===== src/rtl/imm_ext_pipe.sv =====
// imm_ext_pipe: two-stage pipelined LEGv8 immediate extractor/extender.
// Stage 1 latches the decoded format, the raw immediate field (right-aligned)
// and the MOVZ hw field. Stage 2 latches the extended/shifted immediate and
// drives the outputs directly. Valid/ready handshake on both sides, no skid.
module imm_ext_pipe #(
    parameter int DATA_W   = 64,    // 32 or 64
    parameter bit SHIFT_BR = 1'b1   // scale CB/B offsets to byte offsets
) (
    input  logic              clk,
    input  logic              reset,
    input  logic              in_valid,
    output logic              in_ready,
    input  logic [31:0]       in_instr,
    output logic              out_valid,
    input  logic              out_ready,
    output logic [DATA_W-1:0] out_imm,
    output logic [2:0]        out_fmt,
    output logic              out_illegal
);

    typedef enum logic [2:0] {
        FMT_NONE = 3'd0,
        FMT_D    = 3'd1,
        FMT_CB   = 3'd2,
        FMT_B    = 3'd3,
        FMT_I    = 3'd4,
        FMT_IM   = 3'd5
    } fmt_e;

    // Opcode table on instr[31:21]: a pattern hits when the cared-for bits
    // match. The patterns are mutually exclusive, so at most one hits.
    localparam int N_PAT = 10;
    localparam logic [10:0] PAT_VAL [N_PAT] = '{
        11'b11111000010,    // LDUR
        11'b11111000000,    // STUR
        11'b10110100000,    // CBZ
        11'b10110101000,    // CBNZ
        11'b00010100000,    // B
        11'b10010001000,    // ADDI
        11'b10010010000,    // ANDI
        11'b10110010000,    // ORRI
        11'b11010001000,    // SUBI
        11'b11010010100     // MOVZ
    };
    localparam logic [10:0] PAT_CARE [N_PAT] = '{
        11'b11111111111,
        11'b11111111111,
        11'b11111111000,
        11'b11111111000,
        11'b11111100000,
        11'b11111111110,
        11'b11111111110,
        11'b11111111110,
        11'b11111111110,
        11'b11111111100
    };
    localparam fmt_e PAT_FMT [N_PAT] = '{
        FMT_D, FMT_D, FMT_CB, FMT_CB, FMT_B,
        FMT_I, FMT_I, FMT_I, FMT_I, FMT_IM
    };

    // MOVZ with hw >= 2 cannot be represented in a 32-bit result.
    localparam bit NARROW = (DATA_W == 32);

    // Pipeline state
    logic              s1_valid_reg;
    fmt_e              s1_fmt_reg;
    logic [25:0]       s1_raw_reg;
    logic [1:0]        s1_hw_reg;

    logic              s2_valid_reg;
    logic [DATA_W-1:0] s2_imm_reg;
    fmt_e              s2_fmt_reg;
    logic              s2_ill_reg;

    // Next-state values
    fmt_e              s1_fmt_next;
    logic [25:0]       s1_raw_next;
    logic [1:0]        s1_hw_next;
    logic [63:0]       ext_wide;
    logic [DATA_W-1:0] s2_imm_next;
    logic              s2_ill_next;

    // Handshake: a stage loads when it is empty or its contents move on.
    logic s1_load;
    logic s2_load;

    assign s2_load  = !s2_valid_reg || out_ready;
    assign s1_load  = !s1_valid_reg || s2_load;
    assign in_ready = s1_load;

    // One match comparator per opcode pattern.
    logic [N_PAT-1:0] pat_hit;
    genvar gi;
    generate
        for (gi = 0; gi < N_PAT; gi++) begin : g_pat
            assign pat_hit[gi] = ((in_instr[31:21] & PAT_CARE[gi]) == PAT_VAL[gi]);
        end
    endgenerate

    // Select the format of whichever pattern hit (none -> R/none).
    always_comb begin
        s1_fmt_next = FMT_NONE;
        for (int i = 0; i < N_PAT; i++) begin
            if (pat_hit[i]) begin
                s1_fmt_next = PAT_FMT[i];
            end
        end
    end

    // Pick the raw immediate field for the decoded format, right-aligned.
    always_comb begin
        s1_raw_next = '0;
        case (s1_fmt_next)
            FMT_D:   s1_raw_next = {17'd0, in_instr[20:12]};
            FMT_CB:  s1_raw_next = {7'd0, in_instr[23:5]};
            FMT_B:   s1_raw_next = in_instr[25:0];
            FMT_I:   s1_raw_next = {14'd0, in_instr[21:10]};
            FMT_IM:  s1_raw_next = {10'd0, in_instr[20:5]};
            default: s1_raw_next = '0;
        endcase
    end

    assign s1_hw_next = in_instr[22:21];

    // Stage 1 register: captures the decoded instruction when it is accepted.
    always_ff @(posedge clk) begin
        if (reset) begin
            s1_valid_reg <= 1'b0;
            s1_fmt_reg   <= FMT_NONE;
            s1_raw_reg   <= '0;
            s1_hw_reg    <= '0;
        end else if (s1_load) begin
            s1_valid_reg <= in_valid;
            if (in_valid) begin
                s1_fmt_reg <= s1_fmt_next;
                s1_raw_reg <= s1_raw_next;
                s1_hw_reg  <= s1_hw_next;
            end
        end
    end

    // Extension and shifting done at 64 bits, then truncated to DATA_W so
    // anything shifted above the output width is simply dropped.
    always_comb begin
        ext_wide    = '0;
        s2_ill_next = 1'b0;
        case (s1_fmt_reg)
            FMT_D: begin
                ext_wide = {{55{s1_raw_reg[8]}}, s1_raw_reg[8:0]};
            end
            FMT_CB: begin
                ext_wide = {{45{s1_raw_reg[18]}}, s1_raw_reg[18:0]};
                if (SHIFT_BR) begin
                    ext_wide = ext_wide << 2;
                end
            end
            FMT_B: begin
                ext_wide = {{38{s1_raw_reg[25]}}, s1_raw_reg[25:0]};
                if (SHIFT_BR) begin
                    ext_wide = ext_wide << 2;
                end
            end
            FMT_I: begin
                ext_wide = {52'd0, s1_raw_reg[11:0]};
            end
            FMT_IM: begin
                if (NARROW && s1_hw_reg[1]) begin
                    s2_ill_next = 1'b1;
                end else begin
                    ext_wide = {48'd0, s1_raw_reg[15:0]} << {s1_hw_reg, 4'b0000};
                end
            end
            default: begin
                ext_wide = '0;
            end
        endcase
    end

    assign s2_imm_next = ext_wide[DATA_W-1:0];

    // Stage 2 register: holds the finished result; it stays put while the
    // consumer stalls, and keeps its last value across bubbles.
    always_ff @(posedge clk) begin
        if (reset) begin
            s2_valid_reg <= 1'b0;
            s2_imm_reg   <= '0;
            s2_fmt_reg   <= FMT_NONE;
            s2_ill_reg   <= 1'b0;
        end else if (s2_load) begin
            s2_valid_reg <= s1_valid_reg;
            if (s1_valid_reg) begin
                s2_imm_reg <= s2_imm_next;
                s2_fmt_reg <= s1_fmt_reg;
                s2_ill_reg <= s2_ill_next;
            end
        end
    end

    assign out_valid   = s2_valid_reg;
    assign out_imm     = s2_imm_reg;
    assign out_fmt     = s2_fmt_reg;
    assign out_illegal = s2_ill_reg;

endmodule


===== config.mk =====
export PLATFORM = ihp-sg13g2
export DESIGN_NAME = imm_ext_pipe
export DESIGN_NICKNAME = d
export VERILOG_FILES = /design/src/rtl/imm_ext_pipe.sv
export SDC_FILE = /design/constraint.sdc
export NUM_CORES = 1
export LEC_CHECK = 0
export BUFFER_PORTS_ARGS = -buffer_cell sg13g2_buf_1
export CAP_MARGIN = 20
export CORE_MARGIN = 22
export CORE_UTILIZATION = 39
export CTS_CLUSTER_DIAMETER = 50
export CTS_CLUSTER_SIZE = 4
export DETAILED_ROUTE_END_ITERATION = 12
export PLACE_DENSITY = 0.62
export SYNTH_ARGS = -nofsm -noshare
export SYNTH_HDL_FRONTEND = slang
export SYNTH_SLANG_ARGS = --single-unit
export TNS_END_PERCENT = 100

===== constraint.sdc =====
create_clock -name clk -period 1.61 [get_ports clk]
set_input_delay 0.322 -clock clk [delete_from_list [all_inputs] [get_ports clk]]
set_output_delay 0.322 -clock clk [all_outputs]
set_load 0.005 [all_outputs]

==> metrics.txt, run 1 <==
status finished, violations left; violated checks fanout limit; Post-CTS Resized 0; DR WL Metal4 616 um; Slew Viols, Final 0; die area 38100 um^2; final instance area 11200 um^2; mean routed wirelength per cell 27.5 um; Post-Route Setup TNS 0 ps; Clock Power Share 0.362; global-route usage over all layers 0.0739; Vias 4559; initial antenna violation count 0; xor and xnor area share after synthesis 0; Port Buffers 104; clock period minus worst slack 1340 ps; Final Power 6230 uW; internal power 5170 uW; H-tree levels 4; commonest cells after routing, fill and taps aside buf_1 (170), dfrbpq_1 (100), tiehi (100), nor2_1 (64), a221oi_1 (53); Tcrit/Tclk final 0.833; Max-Cap Viols 0; syn avg cell area 17.3 um^2; Area Overhead vs Synth 25.6%; max_slew headroom 0.884; worst vdd ir 9.61 mV; number of routed nets with antenna violations 0; CP startpoint kind flop; Setup violations, final 0; vias per inst 5.91; Skew-Pair Late Insertion Delay 300 ps; Die Y 195 um; Worst Skew 11.6 ps; maximum clock rate 0.745 GHz; WL Metal2 10.5 mm; Pre-Repair DR Iteration Count 6; pins over their fanout limit 1; # clock sinks 100; CP max FO 8; DRC violations left 0; Cell variety after synth 29; total inserted antenna cells 0; final net count 797; top cell type by total area after synthesis dfrbpq_1; vias in the first global route 4697; Synth Register Bits 100; P per Cell Area 556 nW/um^2; DP HPWL 17.0 mm; Hold WC Path Type input pin to flop; register area share after synthesis 0.549; Initial Utilization 0.402; Comb pwr share 0.063; GR Overflow Total 0; hold-fix buffers at CTS 0; post-synthesis cell count 517; Metal3 wire length 10.1 mm; Synth Cell Area 8920 um^2; Initial DRC Count 274; Worst-Margin Slew 291 ps; # Taps 0; global-route wire length before repair 32.1 mm; largest cells by area after synthesis dfrbpq_1 (55%), a221oi_1 (8.6%), nor3_1 (5.3%); Post-Place Cell Area 10400 um^2; NetSw 1060 uW; YS warnings 1; switch share 0.171; post-synth top area share 0.549; Main synth FF type dfrbpq_1; proportion of layout cells with a drive suffix above 1 0.0363; RSZ-0062 raised after global routing false; I/O Pins 106; compound-gate portion of the synthesized area 0.191; multiplexer share of the synthesized area 0.00203; # rows 39; max reg flops 64; CTS Buf Count 17; CTS tree done; Placer Congestion 0.564; Critical Path RT 1760 ps; largest family of logic cells by synthesized area compound AO/OA/AOI/OAI gates; Post-CTS Setup Bufs 0; core area 22200 um^2; Reg clk slew, reported paths 30 ps; share of synthesized cell area in and, or, nand and nor gates 0.173; Crit Path Category flop to flop; largest net degree at the start of global routing 17; Final Hold Viols 0; final wirelength 21.2 mm; worst hold slack 215 ps; commonest non-fill, non-tap cell in the layout buf_1; CTS root buf buf_8; Die Width 195 um; CP endpoint kind flop; sequential share of power 0.576; leakage 0.735 uW; CP Data Arrival Time 1490 ps; Clock Tree Buf Depth 2
==> per-layer routing <==
metal / up-vias / part of all wire / global-route usage
Metal1: 2352 / - / -
Metal2: 2098 / 0.49 / 0.173
Metal3: 109 / 0.48 / 0.126
Metal4: 0 / 0.029 / 0.00266
Metal5: - / 0 / 0
==> cell type report <==
type | instances | area (um^2)
clock buffer | 17 | 749
clock inverter | 12 | 65.3
fill | 1309 | 11000
inverter | 37 | 201
multi-input combinational | 329 | 3270
sequential | 100 | 4900
tie | 101 | 733
timing repair buffer | 175 | 1290
==> metrics by stage <==
stage                     setup WS, ps  utilization  instances
after floorplan                    430            -        616
final                              268        0.504        771
after CTS                          280        0.504        771
after detailed placement          85.4        0.468        742
after global routing               149        0.504        771
after global placement             149        0.468        742
==> critical path, stage by stage, from the launching register on <==
cell	delay, ps
dfrbpq_1	270
nor2b_2	190
nand2_2	120
nor3_2	140
buf_1	200
a22oi_1	120
a221oi_1	170
==> power groups by stage <==
stage	Clock (uW)	Sequential (uW)	Combinational (uW)
2_1_floorplan	0	3590	230
3_3_place_gp	0	3620	383
3_5_place_dp	0	3620	389
4_1_cts	2300	3590	390
5_1_grt	2390	3600	441
6_report	2250	3590	390
==> path summary, 6_finish.rpt <==
| path | slack, ps | end | start | cells after the start |
|---|---|---|---|---|
| max | 270 | out_imm[24] | s1_fmt_reg[0] | 6 |
| min | 220 | s1_valid_reg | in_valid | 3 |
| max reg2reg | 270 | out_imm[24] | s1_fmt_reg[0] | 6 |
| min reg2reg | 300 | out_fmt[0] | out_fmt[0] | 2 |
==> logic make-up (layout without fill, tap and decap cells) <==
family | count (synthesis) | in the layout
buf+inv | 86 | 241
compound gates | 147 | 147
flops | 100 | 100
other cells | 2 | 101
mux | 1 | 1
simple gates | 181 | 181
==> cells in the mapped netlist (4+ instances only) <==
master      n
nor2_1     64
a221oi_1   53
inv_1      37
buf_1      26
buf_8       7
nor2b_1     7
nor3_1     52
dfrbpq_1  100
buf_2      14
nor4_1      4
a22oi_1    30
o21ai_1     4
a21oi_1    51
and2_1      5
nand2_1    30
a21o_1      9
nand3b_1    5
Note: power is estimated with default switching activity, not from simulation.
==> inputs of run 2 (changes only) <==
--- a/config.mk
+++ b/config.mk
@@ -12,7 +12,7 @@
 export CTS_CLUSTER_DIAMETER = 50
 export CTS_CLUSTER_SIZE = 4
 export DETAILED_ROUTE_END_ITERATION = 12
-export PLACE_DENSITY = 0.62
+export PLACE_DENSITY = 0.64
 export SYNTH_ARGS = -nofsm -noshare
 export SYNTH_HDL_FRONTEND = slang
 export SYNTH_SLANG_ARGS = --single-unit
==> constraint.sdc (replaced) <==
create_clock -name clk -period 1.2 [get_ports clk]
set_input_delay 0.24 -clock clk [delete_from_list [all_inputs] [get_ports clk]]
set_output_delay 0.24 -clock clk [all_outputs]
set_load 0.005 [all_outputs]
==> metrics.txt, run 2 (synthesized netlist as in run 1, its figures left out) <==
Area Overhead vs Synth 34.7%; vias in the first global route 4866; GR Overflow Total 0; internal power 6990 uW; # rows 39; # clock sinks 100; worst vdd ir 10.4 mV; Die Y 195 um; Final Hold Viols 0; CTS root buf buf_8; sequential share of power 0.569; Crit Path Category flop to flop; CTS Buf Count 17; placed insts 781; Critical Path RT 1370 ps; fin util 0.541; CTS tree done; commonest non-fill, non-tap cell in the layout buf_1; Hold WC Path Type input pin to flop; DP HPWL 17.7 mm; Worst-Margin Slew 270 ps; H-tree levels 4; Max-Cap Viols 0; maximum clock rate 0.839 GHz; worst hold start in_valid; non-filler instance count after layout 817; pins over their fanout limit 1; max_slew headroom 0.892; die area 38100 um^2; pre-CTS WS -193 ps; Reg clk slew, reported paths 30 ps; switch share 0.175; Vias 4752; Final Power 8480 uW; Worst Skew 4.08 ps; CP startpoint kind flop; commonest cells after routing, fill and taps aside buf_1 (176), tiehi (100), dfrbpq_1 (99), nor2_1 (63), a221oi_1 (53); NetSw 1490 uW; final net count 843; CP endpoint kind flop; Port Buffers 104; WL Metal2 11.3 mm; # Taps 0; status finished, violations left; Die Width 195 um; Clock Power Share 0.360; Comb pwr share 0.072; proportion of layout cells with a drive suffix above 1 0.111; vias per inst 5.82; initial antenna violation count 0; Placer Congestion 0.582; global-route wire length before repair 33.8 mm; max reg flops 64; largest net degree at the start of global routing 17; Skew-Pair Late Insertion Delay 300 ps; Initial DRC Count 279; Pre-Repair DR Iteration Count 6; clock period minus worst slack 1190 ps; Setup violations, final 0; Hold Path End s1_valid_reg; RR Endpoint out_imm[48]; global-route usage over all layers 0.0786; final wirelength 22.6 mm; DRC violations left 0; total inserted antenna cells 0; I/O Pins 106; P per Cell Area 706 nW/um^2; Reg2Reg Launch Point s1_fmt_reg[0]; mean routed wirelength per cell 27.6 um; DR WL Metal4 1.16 mm; Worst R2R Path Depth 8; leakage 0.703 uW; core area 22200 um^2; R2R Setup Slk 8 ps; RSZ-0062 raised after global routing true; Tcrit/Tclk final 0.993; Worst Hold Depth 3; Slew Viols, Final 0; CP max FO 7; number of routed nets with antenna violations 0; violated checks fanout limit; CP Data Arrival Time 1360 ps; Metal3 wire length 10.1 mm; Clock Tree Buf Depth 2; setup ws final 8.14 ps; Initial Utilization 0.402
[run 2: cell types whose count changed in the layout (fill, tap and decap cells not counted), sizes merged]
cell,previous run,this run
buf,192,238
[run 2: power groups by stage]
stage               clock [uW]  sequential (uW)  combinational, uW
finish                    3050             4820                609
global route              3210             4840                685
CTS                       3080             4820                589
detailed placement           0             4860                587
global placement             0             4860                574
floorplan                    0             4820                308
[run 2: what timing repair did]
action,in CTS,in global routing
setup buffers,0,7
resized for setup,0,29
setup endpoints to repair,0,44
hold buffers,0,0
[run 2: routing by layer]
layer,up-vias,global-route usage,share of wire
Metal1,2439,-,-
Metal2,2144,0.192,0.50
Metal3,169,0.127,0.45
Metal4,0,0.00278,0.051
Metal5,-,0,0
[run 2: area by class of cell]
| class | instances | area (um^2) |
|---|---|---|
| Sequential cell | 100 | 4900 |
| Tie cell | 101 | 733 |
| Clock inverter | 12 | 65.3 |
| Clock buffer | 17 | 749 |
| Fill cell | 1253 | 10200 |
| Multi-Input combinational cell | 329 | 3410 |
| Inverter | 37 | 201 |
| Timing Repair Buffer | 221 | 1960 |
[run 2: worst max-delay path, cell delays in order (launching register included)]
cell	delay (ps)
dfrbpq_2	200
nor2b_2	130
nand2_2	100
buf_1	90
nor3_2	90
buf_8	110
buf_2	110
a21oi_1	110
nor3_2	120
[run 2: through the flow]
step	hold slack, ps	setup TNS, ps	instance area, um^2
floorplan	274	0	9640
global placement	287	-1340	11000
detailed placement	295	-3360	11000
CTS	130	0	11800
global route	139	-48.2	12000
finish	137	0	12000
[run 2: worst max path at each step]
stage | slack [ps] | endpoint | from | cells after the start
2_1_floorplan | 60 | out_imm[23] | s1_fmt_reg[0] | 7
3_3_place_gp | -80 | s1_raw_reg[10] | in_instr[28] | 8
3_5_place_dp | -190 | s1_raw_reg[8] | in_instr[28] | 7
4_1_cts | 20 | out_imm[23] | s1_fmt_reg[0] | 6
5_1_grt | -50 | out_imm[48] | s1_fmt_reg[0] | 8
6_report | 8 | out_imm[48] | s1_fmt_reg[0] | 8
==> inputs of run 3 (changes only) <==
--- a/config.mk
+++ b/config.mk
@@ -13,6 +13,7 @@
 export CTS_CLUSTER_SIZE = 4
 export DETAILED_ROUTE_END_ITERATION = 12
 export PLACE_DENSITY = 0.64
+export RECOVER_POWER = 100
 export SYNTH_ARGS = -nofsm -noshare
 export SYNTH_HDL_FRONTEND = slang
 export SYNTH_SLANG_ARGS = --single-unit
==> metrics.txt, run 3 (synthesized netlist as in run 1, its figures left out) <==
status finished, violations left; violated checks fanout limit; Worst R2R Path Depth 8; max reg flops 64; worst vdd ir 10.4 mV; NetSw 1490 uW; Max-Cap Viols 0; Comb pwr share 0.071; Reg clk slew, reported paths 30 ps; switch share 0.175; Clock Tree Buf Depth 2; CP max FO 7; die area 38100 um^2; Setup violations, final 0; largest net degree at the start of global routing 17; clock period minus worst slack 1190 ps; Die Y 195 um; commonest non-fill, non-tap cell in the layout buf_1; Worst Hold Depth 3; proportion of layout cells with a drive suffix above 1 0.104; global-route usage over all layers 0.0786; Metal3 wire length 10.1 mm; final net count 843; Crit Path Category flop to flop; hold-fix buffers at CTS 0; R2R Setup Slk 10 ps; CP startpoint kind flop; CP Data Arrival Time 1350 ps; total inserted antenna cells 0; fin util 0.539; Vias 4754; # clock sinks 100; Clock Power Share 0.360; DRC violations left 0; crit-path cells nor2b_2, nand2_2, buf_1, nor3_2, buf_8, buf_2, a21oi_1, nor3_2; Crit-path slowest cell dfrbpq_2; vias per inst 5.82; sequential share of power 0.569; Tcrit/Tclk final 0.990; DR WL Metal4 1.16 mm; max_slew headroom 0.895; Pre-Repair DR Iteration Count 5; pins over their fanout limit 1; Initial Utilization 0.402; Worst-Margin Slew 264 ps; final wirelength 22.5 mm; H-tree levels 4; Skew-Pair Late Insertion Delay 300 ps; non-filler instance count after layout 817; internal power 6990 uW; CP endpoint kind flop; Slew Viols, Final 0; GR Overflow Total 0; worst hold start in_valid; Worst Skew 3.97 ps; initial antenna violation count 0; core area 22200 um^2; CTS tree done; Hold WC Path Type input pin to flop; Reg2Reg Launch Point s1_fmt_reg[0]; maximum clock rate 0.842 GHz; # Taps 0; WL Metal2 11.3 mm; number of routed nets with antenna violations 0; global-route wire length before repair 33.8 mm; Final Hold Viols 0; commonest cells after routing, fill and taps aside buf_1 (182), tiehi (100), dfrbpq_1 (99), nor2_1 (63), a221oi_1 (53); mean routed wirelength per cell 27.6 um; Initial DRC Count 286; Area Overhead vs Synth 34.2%; P per Cell Area 708 nW/um^2; CTS root buf buf_8; max incr delay on CP 200 ps; leakage 0.703 uW; I/O Pins 106; vias in the first global route 4866; Die Width 195 um; placed insts 781; Hold Path End s1_valid_reg; DP HPWL 17.7 mm; CTS Buf Count 17; Critical Path RT 1370 ps; RR Endpoint out_imm[48]; RSZ-0062 raised after global routing true; # rows 39; Placer Congestion 0.582; Port Buffers 104; most used cell along the critical path nor3_2
run 3: changes by cell type in the layout (fill, tap and decap cells not counted):
cell | before | now
buf_8 | 20 | 18
buf_1 | 176 | 182
buf_2 | 26 | 22
run 3: per-layer routing:
layer	global-route usage	up-vias	part of all wire
Metal2	0.192	2137	0.50
Metal1	-	2441	-
Metal4	0.00278	0	0.052
Metal5	0	-	0
Metal3	0.127	176	0.45
run 3: what timing repair did:
item                                    CTS  global route
endpoints found under the hold margin     0             0
setup buffers                             0             7
endpoints found under the setup margin    0            44
gates resized for setup                   0            29
run 3: worst max-delay path by stage:
stage / startpoint / to / slack, ps / cells after the start
floorplan: s1_fmt_reg[0] / out_imm[23] / 60 / 7
global placement: in_instr[28] / s1_raw_reg[10] / -80 / 8
detailed placement: in_instr[28] / s1_raw_reg[8] / -190 / 7
CTS: s1_fmt_reg[0] / out_imm[23] / 20 / 6
global route: s1_fmt_reg[0] / out_imm[48] / -50 / 8
finish: s1_fmt_reg[0] / out_imm[48] / 10 / 8
run 3: power by group through the flow:
stage	combinational, uW	sequential [uW]	clock [uW]
5_1_grt	680	4840	3210
3_3_place_gp	574	4860	0
2_1_floorplan	308	4820	0
3_5_place_dp	587	4860	0
4_1_cts	589	4820	3080
6_report	604	4820	3050
run 3: metrics by stage:
step	setup WS [ps]	power (uW)	hold WS, ps	TNS [ps]	cell area (um^2)
floorplan	59.6	5130	274	0	9640
CTS	15.3	8490	130	0	11800
finish	11.8	8480	137	0	12000
global placement	-75.8	5430	287	-1340	11000
global route	-45.7	8730	139	-48.2	12000
detailed placement	-193	5450	295	-3360	11000
run 3: worst max-delay path: cells and delay by family (launching register included):
family	cells	cell delay [ps]
and+or+nand+nor	4	440
AOI/OAI and AO/OA	1	110
DFF	1	200
buffers and inverters	3	310
run 3: layout make-up:
| class | count | area [um^2] |
|---|---|---|
| inverters | 37 | 201 |
| repair buffers | 221 | 1920 |
| fillers | 1259 | 10200 |
| clock inverters | 12 | 65.3 |
| tie cells | 101 | 733 |
| clock buffers | 17 | 749 |
| multi-input cells | 329 | 3410 |
| flip-flops and latches | 100 | 4900 |
